Note: the PDK is modified. The flow below ran on ASAP7 with modified .lib files, in which the cells' delays, pin capacitances and power were randomly rescaled. The results are therefore not those of the original ASAP7. The other PDK files (.lef, .gds, wire RC) are unchanged.

**config.mk**
```make
export PLATFORM = asap7
export DESIGN_NAME = uart_tx_flat
export DESIGN_NICKNAME = d
export VERILOG_FILES = /design/src/rtl/uart_tx_if.sv /design/src/rtl/uart_tx.sv /design/src/flat_wrapper.sv
export SDC_FILE = /design/constraint.sdc
export NUM_CORES = 1
export LEC_CHECK = 0
export BUFFER_PORTS_ARGS = -buffer_cell BUFx2_ASAP7_75t_R
export CAP_MARGIN = 20
export CORE_UTILIZATION = 60
export CORNER = TC
export DETAILED_ROUTE_END_ITERATION = 8
export GPL_TIMING_DRIVEN = 0
export PLACE_DENSITY_LB_ADDON = 0.2
export SLEW_MARGIN = 20
export SYNTH_ARGS = -nofsm -noshare
export SYNTH_HDL_FRONTEND = slang
export SYNTH_SLANG_ARGS = --single-unit
export TC_NLDM_LIB_FILES = /design/modified/asap7sc7p5t_AO_RVT_TT_nldm_211120.lib /design/modified/asap7sc7p5t_INVBUF_RVT_TT_nldm_220122.lib /design/modified/asap7sc7p5t_OA_RVT_TT_nldm_211120.lib /design/modified/asap7sc7p5t_SIMPLE_RVT_TT_nldm_211120.lib /design/modified/asap7sc7p5t_SEQ_RVT_TT_nldm_220123.lib
```
**constraint.sdc**
```tcl
# times in ps, capacitances in fF
create_clock -name clock_i -period 750 [get_ports clock_i]
set_clock_uncertainty 20 [all_clocks]
set_input_delay 37.5 -clock clock_i [delete_from_list [all_inputs] [get_ports clock_i]]
set_output_delay 37.5 -clock clock_i [all_outputs]
set_load 2 [all_outputs]
```
**src/rtl/uart_tx_if.sv**
```systemverilog
// rtl/uart_tx_if.sv - transmit request/status bundle for uart_tx
//
// Purpose: carries the per-frame configuration, the write request and the
//          serial/status outputs between a requester (master) and uart_tx (slave).
// Signals:
//   clock_divider_i  clock cycles per serial bit (0 behaves as 1)
//   parity_bit_i     1 appends a parity bit after the data bits
//   parity_even_i    1 even parity, 0 odd parity
//   data_i           byte to transmit
//   write_i          request to transmit data_i
//   serial_o         serial line, idles high
//   busy_o           high while a frame is in progress
//   done_o           one-cycle pulse when a frame completes
interface uart_tx_if #(
  parameter int CLOCK_DIVIDER_WIDTH = 8
);
  logic [CLOCK_DIVIDER_WIDTH-1:0] clock_divider_i;
  logic                           parity_bit_i;
  logic                           parity_even_i;
  logic [7:0]                     data_i;
  logic                           write_i;
  logic                           serial_o;
  logic                           busy_o;
  logic                           done_o;

  modport master (
    output clock_divider_i, parity_bit_i, parity_even_i, data_i, write_i,
    input  serial_o, busy_o, done_o
  );

  modport slave (
    input  clock_divider_i, parity_bit_i, parity_even_i, data_i, write_i,
    output serial_o, busy_o, done_o
  );
endinterface

```
**src/rtl/uart_tx.sv**
```systemverilog
// rtl/uart_tx.sv - UART transmitter with optional parity and per-frame bit time
//
// Purpose: serialises one byte per accepted write as start, 8 data bits
//          (LSB first), optional parity and stop, each held for D clocks.
// Ports:
//   clock_i   single clock, rising edge
//   reset_i   synchronous, active-low reset
//   bus       uart_tx_if slave: configuration, write request, serial/busy/done
module uart_tx #(
  parameter int CLOCK_DIVIDER_WIDTH = 8
) (
  input  logic      clock_i,
  input  logic      reset_i,
  uart_tx_if.slave  bus
);

  localparam int W = CLOCK_DIVIDER_WIDTH;

  typedef enum logic [2:0] {
    S_IDLE   = 3'd0,
    S_START  = 3'd1,
    S_DATA   = 3'd2,
    S_PARITY = 3'd3,
    S_STOP   = 3'd4
  } state_t;

  state_t      r_state, w_state_next;
  logic [W-1:0] r_cnt, w_cnt_next;
  logic [W-1:0] r_div, w_div_next;
  logic [2:0]  r_idx, w_idx_next;
  logic [7:0]  r_data, w_data_next;
  logic        r_par_en, w_par_en_next;
  logic        r_par_even, w_par_even_next;
  logic        r_serial, w_serial_next;
  logic        r_busy, w_busy_next;
  logic        r_done, w_done_next;

  logic [W-1:0] w_bit_len;
  logic         w_bit_end;
  logic [2:0]   w_idx_inc;
  logic         w_parity_val;

  // A latched divider of zero is stretched to one clock per bit.
  assign w_bit_len    = (r_div == '0) ? W'(1) : r_div;
  // Counter runs 0..D-1; D-1 always fits in W bits, so no overflow at max D.
  assign w_bit_end    = (r_cnt == (w_bit_len - W'(1)));
  // Natural 3-bit wrap takes the index from 7 back to 0 on leaving DATA.
  assign w_idx_inc    = r_idx + 3'd1;
  assign w_parity_val = r_par_even ? (^r_data) : ~(^r_data);

  always_comb begin
    w_state_next    = r_state;
    w_cnt_next      = r_cnt;
    w_div_next      = r_div;
    w_idx_next      = r_idx;
    w_data_next     = r_data;
    w_par_en_next   = r_par_en;
    w_par_even_next = r_par_even;
    w_serial_next   = r_serial;
    w_busy_next     = r_busy;
    w_done_next     = 1'b0;

    case (r_state)
      S_IDLE: begin
        w_serial_next = 1'b1;
        w_busy_next   = 1'b0;
        if (bus.write_i && !r_busy) begin
          w_data_next     = bus.data_i;
          w_div_next      = bus.clock_divider_i;
          w_par_en_next   = bus.parity_bit_i;
          w_par_even_next = bus.parity_even_i;
          w_state_next    = S_START;
          w_cnt_next      = '0;
          w_idx_next      = 3'd0;
          w_serial_next   = 1'b0;
          w_busy_next     = 1'b1;
        end
      end

      S_START: begin
        if (w_bit_end) begin
          w_cnt_next    = '0;
          w_idx_next    = 3'd0;
          w_state_next  = S_DATA;
          w_serial_next = r_data[0];
        end else begin
          w_cnt_next = r_cnt + W'(1);
        end
      end

      S_DATA: begin
        if (w_bit_end) begin
          w_cnt_next = '0;
          w_idx_next = w_idx_inc;
          if (r_idx == 3'd7) begin
            if (r_par_en) begin
              w_state_next  = S_PARITY;
              w_serial_next = w_parity_val;
            end else begin
              w_state_next  = S_STOP;
              w_serial_next = 1'b1;
            end
          end else begin
            w_serial_next = r_data[w_idx_inc];
          end
        end else begin
          w_cnt_next = r_cnt + W'(1);
        end
      end

      S_PARITY: begin
        if (w_bit_end) begin
          w_cnt_next    = '0;
          w_state_next  = S_STOP;
          w_serial_next = 1'b1;
        end else begin
          w_cnt_next = r_cnt + W'(1);
        end
      end

      S_STOP: begin
        if (w_bit_end) begin
          w_cnt_next    = '0;
          w_state_next  = S_IDLE;
          w_serial_next = 1'b1;
          w_busy_next   = 1'b0;
          w_done_next   = 1'b1;
        end else begin
          w_cnt_next = r_cnt + W'(1);
        end
      end

      default: begin
        w_state_next  = S_IDLE;
        w_cnt_next    = '0;
        w_idx_next    = 3'd0;
        w_serial_next = 1'b1;
        w_busy_next   = 1'b0;
      end
    endcase
  end

  always_ff @(posedge clock_i) begin
    if (!reset_i) begin
      r_state    <= S_IDLE;
      r_cnt      <= '0;
      r_div      <= '0;
      r_idx      <= 3'd0;
      r_data     <= 8'h00;
      r_par_en   <= 1'b0;
      r_par_even <= 1'b0;
      r_serial   <= 1'b1;
      r_busy     <= 1'b0;
      r_done     <= 1'b0;
    end else begin
      r_state    <= w_state_next;
      r_cnt      <= w_cnt_next;
      r_div      <= w_div_next;
      r_idx      <= w_idx_next;
      r_data     <= w_data_next;
      r_par_en   <= w_par_en_next;
      r_par_even <= w_par_even_next;
      r_serial   <= w_serial_next;
      r_busy     <= w_busy_next;
      r_done     <= w_done_next;
    end
  end

  assign bus.serial_o = r_serial;
  assign bus.busy_o   = r_busy;
  assign bus.done_o   = r_done;

endmodule

```
**src/flat_wrapper.sv**
```systemverilog
// flat-port wrapper written by rule: the top's interface ports become plain ports
module uart_tx_flat 
#(
  parameter int CLOCK_DIVIDER_WIDTH = 8
)
  (clock_i, reset_i, bus_clock_divider_i, bus_parity_bit_i, bus_parity_even_i, bus_data_i, bus_write_i, bus_serial_o, bus_busy_o, bus_done_o);
  uart_tx_if #(.CLOCK_DIVIDER_WIDTH(CLOCK_DIVIDER_WIDTH)) bus_i ();
  input  logic clock_i;
  input  logic reset_i;
  input wire logic [$bits(bus_i.clock_divider_i)-1:0] bus_clock_divider_i;
  input wire logic [$bits(bus_i.parity_bit_i)-1:0] bus_parity_bit_i;
  input wire logic [$bits(bus_i.parity_even_i)-1:0] bus_parity_even_i;
  input wire logic [$bits(bus_i.data_i)-1:0] bus_data_i;
  input wire logic [$bits(bus_i.write_i)-1:0] bus_write_i;
  output wire logic [$bits(bus_i.serial_o)-1:0] bus_serial_o;
  output wire logic [$bits(bus_i.busy_o)-1:0] bus_busy_o;
  output wire logic [$bits(bus_i.done_o)-1:0] bus_done_o;
  assign bus_i.clock_divider_i = bus_clock_divider_i;
  assign bus_i.parity_bit_i = bus_parity_bit_i;
  assign bus_i.parity_even_i = bus_parity_even_i;
  assign bus_i.data_i = bus_data_i;
  assign bus_i.write_i = bus_write_i;
  assign bus_serial_o = bus_i.serial_o;
  assign bus_busy_o = bus_i.busy_o;
  assign bus_done_o = bus_i.done_o;
  uart_tx #(.CLOCK_DIVIDER_WIDTH(CLOCK_DIVIDER_WIDTH)) u_core (.clock_i(clock_i), .reset_i(reset_i), .bus(bus_i));
endmodule
```
**asap7_excerpts/config.mk**
```make
# From asap7/config.mk (excerpt)
# A value set with ?= is a default, which the design's own settings replace.
export DONT_USE_CELLS          = *x1p*_ASAP7* *xp*_ASAP7*
export DONT_USE_CELLS          += SDF* ICG*
export MIN_ROUTING_LAYER       ?= M2
export MIN_CLK_ROUTING_LAYER   ?= M4
export MAX_ROUTING_LAYER       ?= M7
```
**asap7_excerpts/tech.lef**
```lef
# From asap7/lef/asap7_tech_1x_201209.lef (excerpt)
LAYER M1
  TYPE ROUTING ;
  DIRECTION VERTICAL ;
  PITCH 0.036 ;
  WIDTH 0.018 ;
END M1
LAYER M2
  TYPE ROUTING ;
  DIRECTION HORIZONTAL ;
  WIDTH 0.018 ;
  PITCH 0.045 0.036 ;
END M2
LAYER M3
  TYPE ROUTING ;
  DIRECTION VERTICAL ;
  PITCH 0.036 ;
  WIDTH 0.018 ;
END M3
LAYER M4
  TYPE ROUTING ;
  DIRECTION HORIZONTAL ;
  PITCH 0.048 ;
  WIDTH 0.024 ;
END M4
LAYER M5
  TYPE ROUTING ;
  DIRECTION VERTICAL ;
  PITCH 0.048 ;
  WIDTH 0.024 ;
END M5
LAYER M6
  TYPE ROUTING ;
  DIRECTION HORIZONTAL ;
  PITCH 0.064 ;
  WIDTH 0.032 ;
END M6
LAYER M7
  TYPE ROUTING ;
  DIRECTION VERTICAL ;
  PITCH 0.064 ;
  WIDTH 0.032 ;
  TYPE ROUTING ;
  DIRECTION VERTICAL ;
END M7
# From asap7/lef/asap7sc7p5t_28_R_1x_220121a.lef (excerpt)
SITE asap7sc7p5t
  CLASS CORE ;
  SIZE 0.054 BY 0.270 ;
END asap7sc7p5t
```
**asap7_excerpts/setRC.tcl**
```tcl
# From asap7/setRC.tcl (excerpt)
# Resistance in kohm and capacitance in fF, per um of wire. Final timing uses extracted values instead.
set_layer_rc -layer M2 -resistance 4.62311E-02 -capacitance 1.84542E-01
set_layer_rc -layer M3 -resistance 3.63251E-02 -capacitance 1.53955E-01
set_layer_rc -layer M4 -resistance 2.03083E-02 -capacitance 1.89434E-01
set_layer_rc -layer M5 -resistance 1.93005E-02 -capacitance 1.71593E-01
set_layer_rc -layer M6 -resistance 1.18619E-02 -capacitance 1.76146E-01
set_layer_rc -layer M7 -resistance 1.25311E-02 -capacitance 1.47030E-01
set_wire_rc -signal -resistance 3.23151E-02 -capacitance 1.73323E-01
set_wire_rc -clock -resistance 5.13971E-02 -capacitance 1.44549E-01
```
**asap7_excerpts/modified/cells.lib**
```liberty
/* Modified .lib (not the original ASAP7 values) */
/* Excerpt of the modified library that the flow read. Cells: for some kinds of gate, the type with
   the most instances after synthesis of run 1. Some cells of the worst setup path after synthesis
   of run 1 are included. Some of that path's arcs have their delay table, with only the index
   points near the path's slews and loads. Where several tables fit an arc's edges, the slowest sets
   its delay; tables that set no delay on this path are left out. The other tables are samples, cut
   to their first index points. All files have the units and conditions of the first. Everything
   else is left out. */
/* /design/modified/asap7sc7p5t_AO_RVT_TT_nldm_211120.lib (modified) */
library (asap7sc7p5t_AO_RVT_TT_nldm_211120) {
  delay_model : table_lookup;
  capacitive_load_unit (1,ff);
  leakage_power_unit : "1pW";
  time_unit : "1ps";
  voltage_unit : "1V";
  input_threshold_pct_fall : 50;
  input_threshold_pct_rise : 50;
  nom_voltage : 0.7;
  output_threshold_pct_fall : 50;
  output_threshold_pct_rise : 50;
  slew_lower_threshold_pct_fall : 10;
  slew_lower_threshold_pct_rise : 10;
  slew_upper_threshold_pct_fall : 90;
  slew_upper_threshold_pct_rise : 90;
  lu_table_template (delay_template_7x7_x1) {
    variable_1 : input_net_transition;
    variable_2 : total_output_net_capacitance;
  }
  cell (AO21x1_ASAP7_75t_R) {
    area : 0.08748;
    leakage_power () {
      value : 127.4;
    }
    pin (Y) {
      direction : output;
      function : "(A1 * A2) + (B)";
      timing () {
        related_pin : "B";
        timing_sense : positive_unate;
        timing_type : combinational;
        when : "(!A1 * A2)";
        cell_rise (delay_template_7x7_x1) {
          index_1 ("10, 20");
          index_2 ("0.72, 1.44, 2.88");
          values ( \
            "17.5315, 21.024, 27.6371", \
            "20.8858, 24.3889, 31.0154" \
          );
        }
      }
    }
    pin (A1) {
      direction : input;
      capacitance : 0.4337;
      rise_capacitance : 0.4337;
      fall_capacitance : 0.427034;
    }
    pin (A2) {
      direction : input;
      capacitance : 0.444616;
      rise_capacitance : 0.444616;
      fall_capacitance : 0.444296;
    }
    pin (B) {
      direction : input;
      capacitance : 0.445175;
      rise_capacitance : 0.440318;
      fall_capacitance : 0.445175;
    }
  }
}
/* /design/modified/asap7sc7p5t_INVBUF_RVT_TT_nldm_220122.lib (modified) */
library (asap7sc7p5t_INVBUF_RVT_TT_nldm_211120) {
  lu_table_template (delay_template_7x7_x1) {
    variable_1 : input_net_transition;
    variable_2 : total_output_net_capacitance;
  }
  power_lut_template (power_template_7x7_x1) {
    variable_1 : input_transition_time;
    variable_2 : total_output_net_capacitance;
  }
  cell (BUFx2_ASAP7_75t_R) {
    area : 0.0729;
    leakage_power () {
      value : 192.361;
    }
    pin (Y) {
      direction : output;
      function : "A";
      internal_power () {
        related_pin : "A";
        rise_power (power_template_7x7_x1) {
          index_1 ("5, 10");
          index_2 ("1.44, 2.88");
          values ( \
            "0.152938, 0.160252", \
            "0.14973, 0.156437" \
          );
        }
      }
    }
    pin (A) {
      direction : input;
      capacitance : 0.448794;
      rise_capacitance : 0.448794;
      fall_capacitance : 0.448753;
    }
  }
  cell (BUFx6f_ASAP7_75t_R) {
    area : 0.1458;
    pin (Y) {
      direction : output;
      function : "A";
      timing () {
        related_pin : "A";
        timing_sense : positive_unate;
        timing_type : combinational;
        cell_rise (delay_template_7x7_x1) {
          index_1 ("20, 40");
          index_2 ("5.76, 11.52, 23.04");
          values ( \
            "25.2307, 30.0653, 39.1164", \
            "30.9974, 35.8851, 44.9814" \
          );
        }
      }
    }
    pin (A) {
      direction : input;
      capacitance : 1.01041;
      rise_capacitance : 1.00942;
      fall_capacitance : 1.01041;
    }
  }
  cell (INVx1_ASAP7_75t_R) {
    area : 0.04374;
    leakage_power () {
      value : 60.879;
    }
    pin (Y) {
      direction : output;
      function : "!A";
      timing () {
        related_pin : "A";
        timing_sense : negative_unate;
        timing_type : combinational;
        cell_rise (delay_template_7x7_x1) {
          index_1 ("5, 10");
          index_2 ("0.72, 1.44, 2.88");
          values ( \
            "9.4628, 13.4825, 21.3384", \
            "11.9181, 15.9138, 23.7187" \
          );
        }
      }
    }
    pin (A) {
      direction : input;
      capacitance : 0.638526;
      rise_capacitance : 0.638526;
      fall_capacitance : 0.638236;
    }
  }
}
/* /design/modified/asap7sc7p5t_OA_RVT_TT_nldm_211120.lib (modified) */
library (asap7sc7p5t_OA_RVT_TT_nldm_211120) {
  lu_table_template (delay_template_7x7_x1) {
    variable_1 : input_net_transition;
    variable_2 : total_output_net_capacitance;
  }
  cell (OA211x2_ASAP7_75t_R) {
    area : 0.11664;
    leakage_power () {
      value : 196.473;
    }
    pin (Y) {
      direction : output;
      function : "(A1 * B * C) + (A2 * B * C)";
    }
    pin (A1) {
      direction : input;
      capacitance : 0.414878;
      rise_capacitance : 0.410655;
      fall_capacitance : 0.414878;
    }
    pin (A2) {
      direction : input;
      capacitance : 0.439372;
      rise_capacitance : 0.439153;
      fall_capacitance : 0.439372;
    }
    pin (B) {
      direction : input;
      capacitance : 0.33474;
      rise_capacitance : 0.33474;
      fall_capacitance : 0.329417;
    }
    pin (C) {
      direction : input;
      capacitance : 0.343786;
      rise_capacitance : 0.343786;
      fall_capacitance : 0.336478;
    }
  }
  cell (OA21x2_ASAP7_75t_R) {
    area : 0.10206;
    pin (Y) {
      direction : output;
      function : "(A1 * B) + (A2 * B)";
      timing () {
        related_pin : "A2";
        timing_sense : positive_unate;
        timing_type : combinational;
        cell_rise (delay_template_7x7_x1) {
          index_1 ("10, 20");
          index_2 ("1.44, 2.88, 5.76");
          values ( \
            "29.4249, 34.3478, 42.8702", \
            "33.6092, 38.5771, 47.0912" \
          );
        }
      }
    }
    pin (A1) {
      direction : input;
      capacitance : 0.471481;
      rise_capacitance : 0.465073;
      fall_capacitance : 0.471481;
    }
    pin (A2) {
      direction : input;
      capacitance : 0.497157;
      rise_capacitance : 0.496335;
      fall_capacitance : 0.497157;
    }
    pin (B) {
      direction : input;
      capacitance : 0.486756;
      rise_capacitance : 0.486756;
      fall_capacitance : 0.480344;
    }
  }
}
/* /design/modified/asap7sc7p5t_SIMPLE_RVT_TT_nldm_211120.lib (modified) */
library (asap7sc7p5t_SIMPLE_RVT_TT_nldm_211120) {
  lu_table_template (delay_template_7x7_x1) {
    variable_1 : input_net_transition;
    variable_2 : total_output_net_capacitance;
  }
  power_lut_template (power_template_7x7_x1) {
    variable_1 : input_transition_time;
    variable_2 : total_output_net_capacitance;
  }
  cell (AND3x1_ASAP7_75t_R) {
    area : 0.08748;
    leakage_power () {
      value : 127.965;
    }
    pin (Y) {
      direction : output;
      function : "(A * B * C)";
    }
    pin (A) {
      direction : input;
      capacitance : 0.418726;
      rise_capacitance : 0.418262;
      fall_capacitance : 0.418726;
    }
    pin (B) {
      direction : input;
      capacitance : 0.392641;
      rise_capacitance : 0.392641;
      fall_capacitance : 0.384182;
    }
    pin (C) {
      direction : input;
      capacitance : 0.392126;
      rise_capacitance : 0.392126;
      fall_capacitance : 0.382887;
    }
  }
  cell (AND5x2_ASAP7_75t_R) {
    area : 0.2916;
    pin (Y) {
      direction : output;
      function : "(A * B * C * D * E)";
      timing () {
        related_pin : "D";
        timing_sense : positive_unate;
        timing_type : combinational;
        cell_rise (delay_template_7x7_x1) {
          index_1 ("10, 20, 40");
          index_2 ("5.76, 11.52");
          values ( \
            "70.3432, 88.5875", \
            "73.4109, 91.6459", \
            "78.3549, 96.5997" \
          );
        }
      }
    }
    pin (A) {
      direction : input;
      capacitance : 0.708165;
      rise_capacitance : 0.704008;
      fall_capacitance : 0.708165;
    }
    pin (B) {
      direction : input;
      capacitance : 0.673769;
      rise_capacitance : 0.673769;
      fall_capacitance : 0.64953;
    }
    pin (C) {
      direction : input;
      capacitance : 0.694251;
      rise_capacitance : 0.694251;
      fall_capacitance : 0.669544;
    }
    pin (D) {
      direction : input;
      capacitance : 0.672809;
      rise_capacitance : 0.672809;
      fall_capacitance : 0.643743;
    }
    pin (E) {
      direction : input;
      capacitance : 0.663803;
      rise_capacitance : 0.663803;
      fall_capacitance : 0.635875;
    }
  }
  cell (NAND2x1_ASAP7_75t_R) {
    area : 0.08748;
    leakage_power () {
      value : 103.096;
    }
    pin (Y) {
      direction : output;
      function : "(!A) + (!B)";
      timing () {
        related_pin : "A";
        timing_sense : negative_unate;
        timing_type : combinational;
        cell_rise (delay_template_7x7_x1) {
          index_1 ("5, 10, 20");
          index_2 ("0.72, 1.44, 2.88");
          values ( \
            "10.6884, 13.7415, 19.6965", \
            "12.4553, 15.6086, 21.5437", \
            "16.2232, 19.3171, 25.3257" \
          );
        }
      }
      internal_power () {
        related_pin : "B";
        rise_power (power_template_7x7_x1) {
          index_1 ("5, 10, 20");
          index_2 ("0.72, 1.44, 2.88");
          values ( \
            "0.122154, 0.127013, 0.130949", \
            "0.117348, 0.121155, 0.125559", \
            "0.112594, 0.115491, 0.119879" \
          );
        }
      }
    }
    pin (A) {
      direction : input;
      capacitance : 0.742637;
      rise_capacitance : 0.742637;
      fall_capacitance : 0.715478;
    }
    pin (B) {
      direction : input;
      capacitance : 0.742748;
      rise_capacitance : 0.741632;
      fall_capacitance : 0.742748;
    }
  }
  cell (NOR2x1_ASAP7_75t_R) {
    area : 0.08748;
    leakage_power () {
      value : 91.0897;
    }
    pin (Y) {
      direction : output;
      function : "(!A * !B)";
      timing () {
        related_pin : "A";
        timing_sense : negative_unate;
        timing_type : combinational;
        cell_rise (delay_template_7x7_x1) {
          index_1 ("5, 10, 20");
          index_2 ("0.72, 1.44, 2.88");
          values ( \
            "12.6298, 16.4477, 23.9691", \
            "14.6759, 18.524, 26.0845", \
            "17.9245, 22.2065, 29.8076" \
          );
        }
      }
    }
    pin (A) {
      direction : input;
      capacitance : 0.771047;
      rise_capacitance : 0.742082;
      fall_capacitance : 0.771047;
    }
    pin (B) {
      direction : input;
      capacitance : 0.783229;
      rise_capacitance : 0.783229;
      fall_capacitance : 0.781327;
    }
  }
  cell (OR3x1_ASAP7_75t_R) {
    area : 0.08748;
    leakage_power () {
      value : 124.471;
    }
    pin (Y) {
      direction : output;
      function : "(A) + (B) + (C)";
      timing () {
        related_pin : "A";
        timing_sense : positive_unate;
        timing_type : combinational;
        cell_rise (delay_template_7x7_x1) {
          index_1 ("5, 10, 20");
          index_2 ("0.72, 1.44");
          values ( \
            "14.3691, 17.6742", \
            "16.1788, 19.4777", \
            "19.2838, 22.5907" \
          );
        }
      }
    }
    pin (A) {
      direction : input;
      capacitance : 0.573764;
      rise_capacitance : 0.573764;
      fall_capacitance : 0.57173;
    }
    pin (B) {
      direction : input;
      capacitance : 0.53647;
      rise_capacitance : 0.525491;
      fall_capacitance : 0.53647;
    }
    pin (C) {
      direction : input;
      capacitance : 0.536748;
      rise_capacitance : 0.524744;
      fall_capacitance : 0.536748;
    }
  }
  cell (XNOR2x1_ASAP7_75t_R) {
    area : 0.17496;
    pin (Y) {
      direction : output;
      function : "(A * B) + (!A * !B)";
      timing () {
        related_pin : "B";
        timing_sense : positive_unate;
        timing_type : combinational;
        when : "A";
        cell_rise (delay_template_7x7_x1) {
          index_1 ("10, 20");
          index_2 ("0.72, 1.44, 2.88");
          values ( \
            "36.7147, 40.4343, 46.7906", \
            "40.8636, 44.4949, 50.8702" \
          );
        }
      }
    }
    pin (A) {
      direction : input;
      capacitance : 1.398;
      rise_capacitance : 1.36745;
      fall_capacitance : 1.398;
    }
    pin (B) {
      direction : input;
      capacitance : 1.39504;
      rise_capacitance : 1.385;
      fall_capacitance : 1.39504;
    }
  }
  cell (XNOR2x2_ASAP7_75t_R) {
    area : 0.16038;
    leakage_power () {
      value : 255.46;
    }
    pin (Y) {
      direction : output;
      function : "(A * B) + (!A * !B)";
    }
    pin (A) {
      direction : input;
      capacitance : 0.894843;
      rise_capacitance : 0.890922;
      fall_capacitance : 0.894843;
    }
    pin (B) {
      direction : input;
      capacitance : 0.86512;
      rise_capacitance : 0.86512;
      fall_capacitance : 0.768908;
    }
  }
}
/* /design/modified/asap7sc7p5t_SEQ_RVT_TT_nldm_220123.lib (modified) */
library (asap7sc7p5t_SEQ_RVT_TT_nldm_220123) {
  lu_table_template (delay_template_7x7) {
    variable_1 : input_net_transition;
    variable_2 : total_output_net_capacitance;
  }
  power_lut_template (passive_power_template_7x1) {
    variable_1 : input_transition_time;
  }
  cell (DFFHQNx1_ASAP7_75t_R) {
    area : 0.2916;
    leakage_power () {
      value : 259.603;
    }
    pin (QN) {
      direction : output;
      function : "IQN";
      timing () {
        related_pin : "CLK";
        timing_sense : non_unate;
        timing_type : rising_edge;
        cell_rise (delay_template_7x7) {
          index_1 ("5, 10, 20");
          index_2 ("2.88, 5.76");
          values ( \
            "96.7057, 118.264", \
            "99.513, 121.068", \
            "104.792, 126.349" \
          );
        }
      }
    }
    pin (CLK) {
      direction : input;
      capacitance : 0.41302;
      rise_capacitance : 0.412786;
      fall_capacitance : 0.41302;
      internal_power () {
        when : "(!D * !QN)";
        fall_power (passive_power_template_7x1) {
          index_1 ("5, 10, 20");
          values ( \
            "0.367256, 0.365059, 0.361284" \
          );
        }
      }
    }
    pin (D) {
      direction : input;
      capacitance : 0.486175;
      rise_capacitance : 0.486175;
      fall_capacitance : 0.483464;
    }
    ff (IQN,IQNN) {
      clocked_on : "CLK";
      next_state : "!D";
    }
  }
}
```
The following results are with the modified .lib, not the original.
======== Use of the excerpt's cells after synthesis of run 1 ========
cells by type
  library cell      number  area of all instances (sq um)
  DFFHQNx1          35      10.206
  NAND2x1           31      2.712
  BUFx2             31      2.260
  OA211x2           19      2.216
  INVx1             17      0.744
  AO21x1            15      1.312
  AND3x1            14      1.225
  OA21x2            13      1.327
  OR3x1             11      0.962
  NOR2x1            8       0.700
  XNOR2x2           6       0.962
  XNOR2x1           3       0.525
  BUFx6f            2       0.292
  AND5x2            1       0.292
  other types (19)  55      6.823
  all cells         261     32.557

======== Slew, load and delay along the worst setup path after synthesis of run 1 ========
Ideal clock, no wire load.
launch
  path kind ............................... reg-to-reg
  launch clock arrival .................... 0.0 ps
arcs
  library cell  timing arc  edge in and out  input slew (ps)  output load (fF)  cell delay (ps)  output arrival (ps)
  DFFHQNx1      CLK->QN     rise->rise       0.0              3.48              98.4             98.4
  AND4x2        C->Y        rise->rise       68.2             3.59              73.2             171.6
  OA31x2        A3->Y       rise->rise       38.0             1.38              46.1             217.7
  XNOR2x1       B->Y        rise->rise       18.2             0.42              38.6             256.3
  AND3x1        A->Y        rise->rise       39.6             0.39              40.5             296.7
  AND4x1        B->Y        rise->rise       15.1             1.47              47.9             344.7
  BUFx6f        A->Y        rise->rise       29.5             6.60              28.7             373.3
  AND5x2        D->Y        rise->rise       16.5             0.44              55.5             428.8
  AO21x1        B->Y        rise->rise       18.6             0.50              19.3             448.2
  OA21x2        A2->Y       rise->rise       11.1             0.49              26.6             474.8
end of the path
  data arrival time ....................... 474.8 ps
  required time ........................... 697.2 ps
  slack ................................... 222.4 ps

The following results are with the modified .lib, not the original.
==> results.json, run 1 <==
{
  "status": "finished, final reports clean",
  "ys_types": 33,
  "detail-route-antenna-nets": 0,
  "synth_top_cell_by_area": "DFFHQNx1",
  "rrSetupSlack_ps": 202,
  "min_path_type": "primary input to flop",
  "multiInputGateArea_um2": 18.5,
  "grt_util_all_layers_pct": 7.70,
  "min_to": "u_core.r_div[1]$_SDFFE_PN0P_",
  "switchingPower_mw": 0.0928,
  "relSlewSlack_pct": 71.8,
  "core_area_um2": 51.2,
  "grt_pass1_vias": 2030,
  "die-area_um2": 87.7,
  "cts_htree_levels": 2,
  "min_from": "bus_clock_divider_i[1]",
  "synth_area_leaders": "DFFHQNx1, NAND2x1, BUFx2",
  "path_clk_slew_ps": 35,
  "grt_pass1_wl_um": 873,
  "drtPass1Iterations": 2,
  "viasPerCell": 6.65,
  "cts.sinks": 35,
  "async_reset_ff_share_pct": 0,
  "irDropWorstVdd_mv": 1.37,
  "synthTopCellsByCount": "DFFHQNx1, BUFx2, NAND2x1",
  "power_frac_comb_pct": 59.2,
  "fill_cells": 296,
  "clock_latency_ps": 58,
  "synthToLayoutAreaGrowth_pct": 11.2,
  "finalHoldViolations": 0,
  "critPathLaunchType": "flop",
  "slowest_stage": "DFFHQNx1",
  "port_buffers": 23,
  "antenna_cells": 0,
  "ctsHoldBuffers": 0,
  "powerDensity_nw_per_um2": 5680,
  "cp_slowest_stage_delay_ps": 119,
  "rsz0062_at_grt": "no",
  "crit_chain": "AND4x2 -> OA31x2 -> XNOR2x1 -> AND3x1 -> AND4x1 -> BUFx6f -> AND5x2 -> AO21x1 -> OA21x2",
  "layout_min_cycle_time_ps": 548,
  "drive_above_1_share_pct": 45.2,
  "fmax_ghz": 1.82,
  "drc": 0,
  "worst-r2r-cell-count": 9,
  "clockBufferDepth": 2,
  "leakage_nw": 39.0,
  "overflow": 0,
  "cts_tree": "built",
  "postCtsSetupBuffers": 0,
  "pwr-share-seq_pct": 29.7,
  "p_int_mw": 0.113,
  "crit_type": "flop to flop",
  "start_util_pct": 63.6,
  "power.share.switching_pct": 45.1,
  "clkPwrFrac_pct": 11.1,
  "grt_max_degree": 11,
  "hpwl_um": 389,
  "root_buffer": "BUFx2",
  "worst-path-buf-inv": 1,
  "syn_area_um2": 32.6,
  "io-pin-count": 24,
  "worst_ep_arrival_time_ps": 570,
  "synth.top_cell.area_share_pct": 31.3,
  "die_h_um": 9.37,
  "die_width_um": 9.37,
  "post-route-cell-area_um2": 36.2,
  "yosysMostFrequentCell": "DFFHQNx1",
  "setup_viol": 0,
  "worstSetupEndpointType": "flop",
  "rr_startpoint": "u_core.r_div[6]$_SDFFE_PN0P_",
  "r2r_end": "u_core.r_idx[2]$_SDFFE_PN0P_",
  "synth_warnings": 1,
  "finalWirelength_um": 519,
  "vias": 2275,
  "cp.required_ps": 772,
  "synth_seq_area_share_pct": 31.3,
  "row_count": 26,
  "maxCapViolations": 0,
  "syn_area_per_cell_um2": 0.125,
  "whs_path_depth": 3,
  "fin_nets": 312,
  "worstPathMaxFanout": 10,
  "gp_congestion": 0.514,
  "tightest_slew_ps": 90.4,
  "tns_ps": 0,
  "first_iter_violations": 23,
  "place_area_um2": 35.8,
  "cp_top_family": "simple AND/OR/NAND/NOR gates",
  "synthesis.nets": 282,
  "power_mw": 0.205,
  "wl_per_cell_um": 1.52,
  "seq_area_um2": 10.2,
  "dp_slack_ps": 201,
  "finalWorstSetupSlack_ps": 202,
  "numCtsBuffers": 5,
  "cts_resized": 0,
  "synth_cells": 261,
  "drv_slew": 0,
  "synth_ff_type": "DFFHQNx1",
  "final.period_utilization_pct": 73.1,
  "synth_seq_cells": 35
}
worst min-delay path: cells and delay by family:
family | cells | cell delay (ps)
buffers and inverters | 2 | 39
AO/OA/AOI/OAI | 1 | 40
stage by stage:
stage | std cells | utilization [%] | hold WS, ps
floorplan | 261 | - | 51.1
global placement | 336 | 69.9 | 80.5
detailed placement | 336 | 69.9 | 80.8
CTS | 342 | 70.7 | 7.63
global route | 342 | 70.7 | 4.50
finish | 342 | 70.7 | 7.78
state kept, by name (all words and copies together), names as in the netlist, 3 cells and up:
name	flops
u_core.r_idx	3
u_core.r_div	8
u_core.r_data	8
u_core.r_cnt	8
u_core.r_state	3
worst max-delay path by stage:
stage | start | endpoint | slack (ps) | cells past startpoint
2_1_floorplan | u_core.r_div[6]$_SDFFE_PN0P_ | u_core.r_idx[2]$_SDFFE_PN0P_ | 222 | 9
4_1_cts | u_core.r_div[6]$_SDFFE_PN0P_ | u_core.r_idx[2]$_SDFFE_PN0P_ | 199 | 9
3_3_place_gp | u_core.r_div[6]$_SDFFE_PN0P_ | u_core.r_idx[2]$_SDFFE_PN0P_ | 198 | 9
5_1_grt | u_core.r_div[6]$_SDFFE_PN0P_ | u_core.r_state[1]$_SDFFE_PN0P_ | 184 | 8
6_report | u_core.r_div[6]$_SDFFE_PN0P_ | u_core.r_idx[2]$_SDFFE_PN0P_ | 202 | 9
3_5_place_dp | u_core.r_div[6]$_SDFFE_PN0P_ | u_core.r_idx[2]$_SDFFE_PN0P_ | 201 | 9
power by group through the flow:
| stage | logic [mW] | registers, mW | clock network, mW |
|---|---|---|---|
| 3_5_place_dp | 0.121 | 0.0626 | 0 |
| 6_report | 0.122 | 0.0610 | 0.0229 |
| 3_3_place_gp | 0.120 | 0.0626 | 0 |
| 5_1_grt | 0.129 | 0.0620 | 0.0248 |
| 2_1_floorplan | 0.107 | 0.0609 | 0 |
| 4_1_cts | 0.122 | 0.0611 | 0.0231 |
area by class of cell:
cell class | instances | share of cell area [%]
Sequential cell | 35 | 28.2
Timing Repair Buffer | 23 | 4.63
Inverter | 17 | 2.05
Tap cell | 52 | 4.19
Buffer | 39 | 8.50
Clock buffer | 6 | 1.21
Multi-Input combinational cell | 170 | 51.2
cells in the final DEF (no fill, tap or decap), types with 3 or more instances in the layout:
| cell | instances |
|---|---|
| OR3x1 | 11 |
| NAND2x1 | 31 |
| DFFHQNx1 | 35 |
| XNOR2x1 | 3 |
| AND3x1 | 14 |
| INVx1 | 17 |
| AND2x2 | 9 |
| XOR2x2 | 6 |
| BUFx3 | 6 |
| AOI21x1 | 3 |
| XNOR2x2 | 6 |
| OA211x2 | 19 |
| NOR2x1 | 8 |
| AND4x1 | 6 |
| OA21x2 | 13 |
| BUFx2 | 60 |
| AO21x1 | 15 |
| OA31x2 | 3 |
| OAI21x1 | 4 |
| OR2x2 | 3 |
per-layer routing:
layer / GRT usage (%) / vias to the layer above / wire length (um)
M7: 0 / - / 0
M6: 0 / 0 / 0
M5: 3.08 / 0 / 15
M4: 2.58 / 15 / 46
M3: 13.9 / 97 / 235
M2: 18.2 / 1236 / 221
M1: - / 927 / -
kinds of logic after synthesis:
| group | count (synthesis) | synth area share, % |
|---|---|---|
| AND/OR/NAND/NOR | 92 | 26.8 |
| buffers and inverters | 56 | 11.7 |
| flip-flops | 35 | 31.3 |
| AO/OA/AOI/OAI | 63 | 22.6 |
| XOR/XNOR | 15 | 7.52 |
Note: power is estimated with default switching activity, not from simulation.
==> run 2, diff against run 1 <==
- ABC_AREA: unset -> 1
- clock period: 750 -> 560 ps (I/O delays scaled with it)
The following results are with the modified .lib, not the original.
==> results.json, run 2 <==
{
  "status": "finished, final reports clean",
  "vias": 2431,
  "syn_area_um2": 33.9,
  "synth_area_leaders": "DFFHQNx1, NAND2x1, OA21x2",
  "power.share.switching_pct": 52.1,
  "layout_min_cycle_time_ps": 482,
  "reg_top3": "u_core.r_cnt x8, u_core.r_data x8, u_core.r_div x8",
  "mostFrequentLayoutCells": "BUFx2, NAND2x1, INVx1, DFFHQNx1, OA21x2",
  "cts_resized": 0,
  "rsz0062_at_grt": "no",
  "ys_types": 27,
  "async_reset_ff_share_pct": 0,
  "core_area_um2": 54.3,
  "grt_pass1_wl_um": 979,
  "fill_cells": 290,
  "fin_nets": 365,
  "start_util_pct": 62.4,
  "powerDensity_nw_per_um2": 7640,
  "tightest_slew_ps": 115,
  "die_width_um": 9.51,
  "hpwl_um": 428,
  "grt_max_degree": 11,
  "first_iter_violations": 8,
  "numCtsBuffers": 5,
  "yosysMostFrequentCell": "NAND2x1",
  "worstPathMaxFanout": 8,
  "switchingPower_mw": 0.159,
  "worst_ep_arrival_time_ps": 498,
  "clock_latency_ps": 58,
  "tns_ps": 0,
  "relSlewSlack_pct": 64.1,
  "crit_type": "flop to flop",
  "synth_seq_area_share_pct": 30.1,
  "leakage_nw": 38.7,
  "die-area_um2": 90.5,
  "drive_above_1_share_pct": 38.7,
  "cts_tree": "built",
  "min_path_type": "primary input to flop",
  "cts_htree_levels": 2,
  "finalHoldViolations": 0,
  "slowest_stage": "DFFHQNx1",
  "synth_warnings": 1,
  "port_buffers": 23,
  "pwr-share-seq_pct": 27.1,
  "synthTopCellsByCount": "NAND2x1, INVx1, DFFHQNx1",
  "drc": 0,
  "synthesis.nets": 304,
  "crit_chain": "NAND2x2 -> NOR2x2 -> AOI21x1 -> NAND2x2 -> NAND3x1 -> NAND2x1 -> INVx1 -> NOR2x2 -> NAND3x2 -> AOI21x1 -> NAND2x2 -> NAND2x1 -> AOI21x1",
  "clkPwrFrac_pct": 10.7,
  "fmax_ghz": 2.07,
  "synth_ff_type": "DFFHQNx1",
  "multiInputGateArea_um2": 20.9,
  "overflow": 0,
  "syn_area_per_cell_um2": 0.120,
  "synth.top_cell.area_share_pct": 30.1,
  "synth_cells": 283,
  "gp_congestion": 0.547,
  "setup_viol": 0,
  "irDropWorstVdd_mv": 1.73,
  "detail-route-antenna-nets": 0,
  "drv_slew": 0,
  "power_frac_comb_pct": 62.1,
  "grt_util_all_layers_pct": 8.51,
  "path_clk_slew_ps": 36,
  "final.period_utilization_pct": 86.1,
  "critPathLaunchType": "flop",
  "synth_seq_cells": 35,
  "cp_slowest_stage_delay_ps": 113,
  "maxCapViolations": 0,
  "p_int_mw": 0.146,
  "io-pin-count": 24,
  "clockBufferDepth": 2,
  "synthToLayoutAreaGrowth_pct": 17.8,
  "wl_per_cell_um": 1.43,
  "grt_pass1_vias": 2412,
  "final_common_cell": "BUFx2",
  "finalWirelength_um": 568,
  "drtPass1Iterations": 4,
  "synth_top_cell_by_area": "DFFHQNx1",
  "row_count": 27,
  "root_buffer": "BUFx2",
  "cts.sinks": 35,
  "cp.required_ps": 575,
  "die_h_um": 9.51,
  "antenna_cells": 0,
  "worstSetupEndpointType": "flop",
  "viasPerCell": 6.11,
  "seq_area_um2": 10.2,
  "power_mw": 0.305
}
[run 2: cell count changes in the layout (fill, tap and decap cells not counted), sizes merged, moves of 11 or more]
cell	previous run	this run
OA211	19	8
OA21	13	29
NAND3	2	14
NAND2	31	52
NOR2	9	28
INV	17	47
AOI21	3	15
[run 2: kinds of logic after synthesis]
family | count (synthesis) | share of synthesized area (%)
AND/OR/NAND/NOR | 112 | 34.2
AO/OA/AOI/OAI | 68 | 21.9
buffers and inverters | 56 | 8.13
flip-flops | 35 | 30.1
XOR/XNOR | 12 | 5.68
[run 2: critical path: cells and delay by family (launching register included)]
family	cells	cell delay, ps
DFF	1	113
buffers and inverters	1	19
and+or+nand+nor	9	206
AOI/OAI and AO/OA	3	99
[run 2: repair_timing]
action                                 CTS  global route
setup buffers                            0             0
endpoints found under the hold margin   18             0
hold buffers                            31             0
[run 2: final cells by class]
cell class,instances,share of cell area (%)
inverter,46,5.08
buffer,10,1.83
clock buffer,6,1.10
timing repair buffer,54,9.86
sequential,35,25.6
tap,54,3.95
clock inverter,1,0.183
multi-input combinational,192,52.4
[run 2: path summary, 6_finish.rpt]
check | start | endpoint | slack, ps | cells past startpoint
max | u_core.r_div[1]$_SDFFE_PN0P_ | u_core.r_idx[0]$_SDFFE_PN0P_ | 78 | 13
min | reset_i | u_core.r_idx[2]$_SDFFE_PN0P_ | 1 | 3
max reg2reg | u_core.r_div[1]$_SDFFE_PN0P_ | u_core.r_idx[0]$_SDFFE_PN0P_ | 78 | 13
min reg2reg | u_core.bus.serial_o$_SDFFE_PN1P_ | u_core.bus.serial_o$_SDFFE_PN1P_ | 84 | 2
[run 2: power by group through the flow]
stage	Clock, mW	Sequential [mW]	Combinational, mW
floorplan	0	0.0822	0.166
global placement	0	0.0844	0.185
detailed placement	0	0.0848	0.187
CTS	0.0331	0.0826	0.190
global route	0.0350	0.0840	0.202
finish	0.0328	0.0827	0.190
[run 2: per-layer routing]
metal	vias up	track usage (%)	wire [um]
M5	0	2.45	10
M2	1290	17.7	221
M7	-	0	0
M1	1026	-	-
M4	10	3.22	53
M3	105	17.9	282
M6	0	0	0
[run 2: stage by stage]
| step | instance area (um2) | hold slack [ps] | instances | setup slack, ps | utilization (%) |
|---|---|---|---|---|---|
| floorplan | 33.9 | 20.2 | 283 | 119 | - |
| global placement | 37.1 | 39.4 | 360 | 95.2 | 68.4 |
| detailed placement | 37.1 | 39.6 | 360 | 92.4 | 68.4 |
| CTS | 39.9 | 2.59 | 398 | 77.5 | 73.5 |
| global route | 39.9 | 0.277 | 398 | 59.3 | 73.5 |
| finish | 39.9 | 1.43 | 398 | 77.9 | 73.5 |
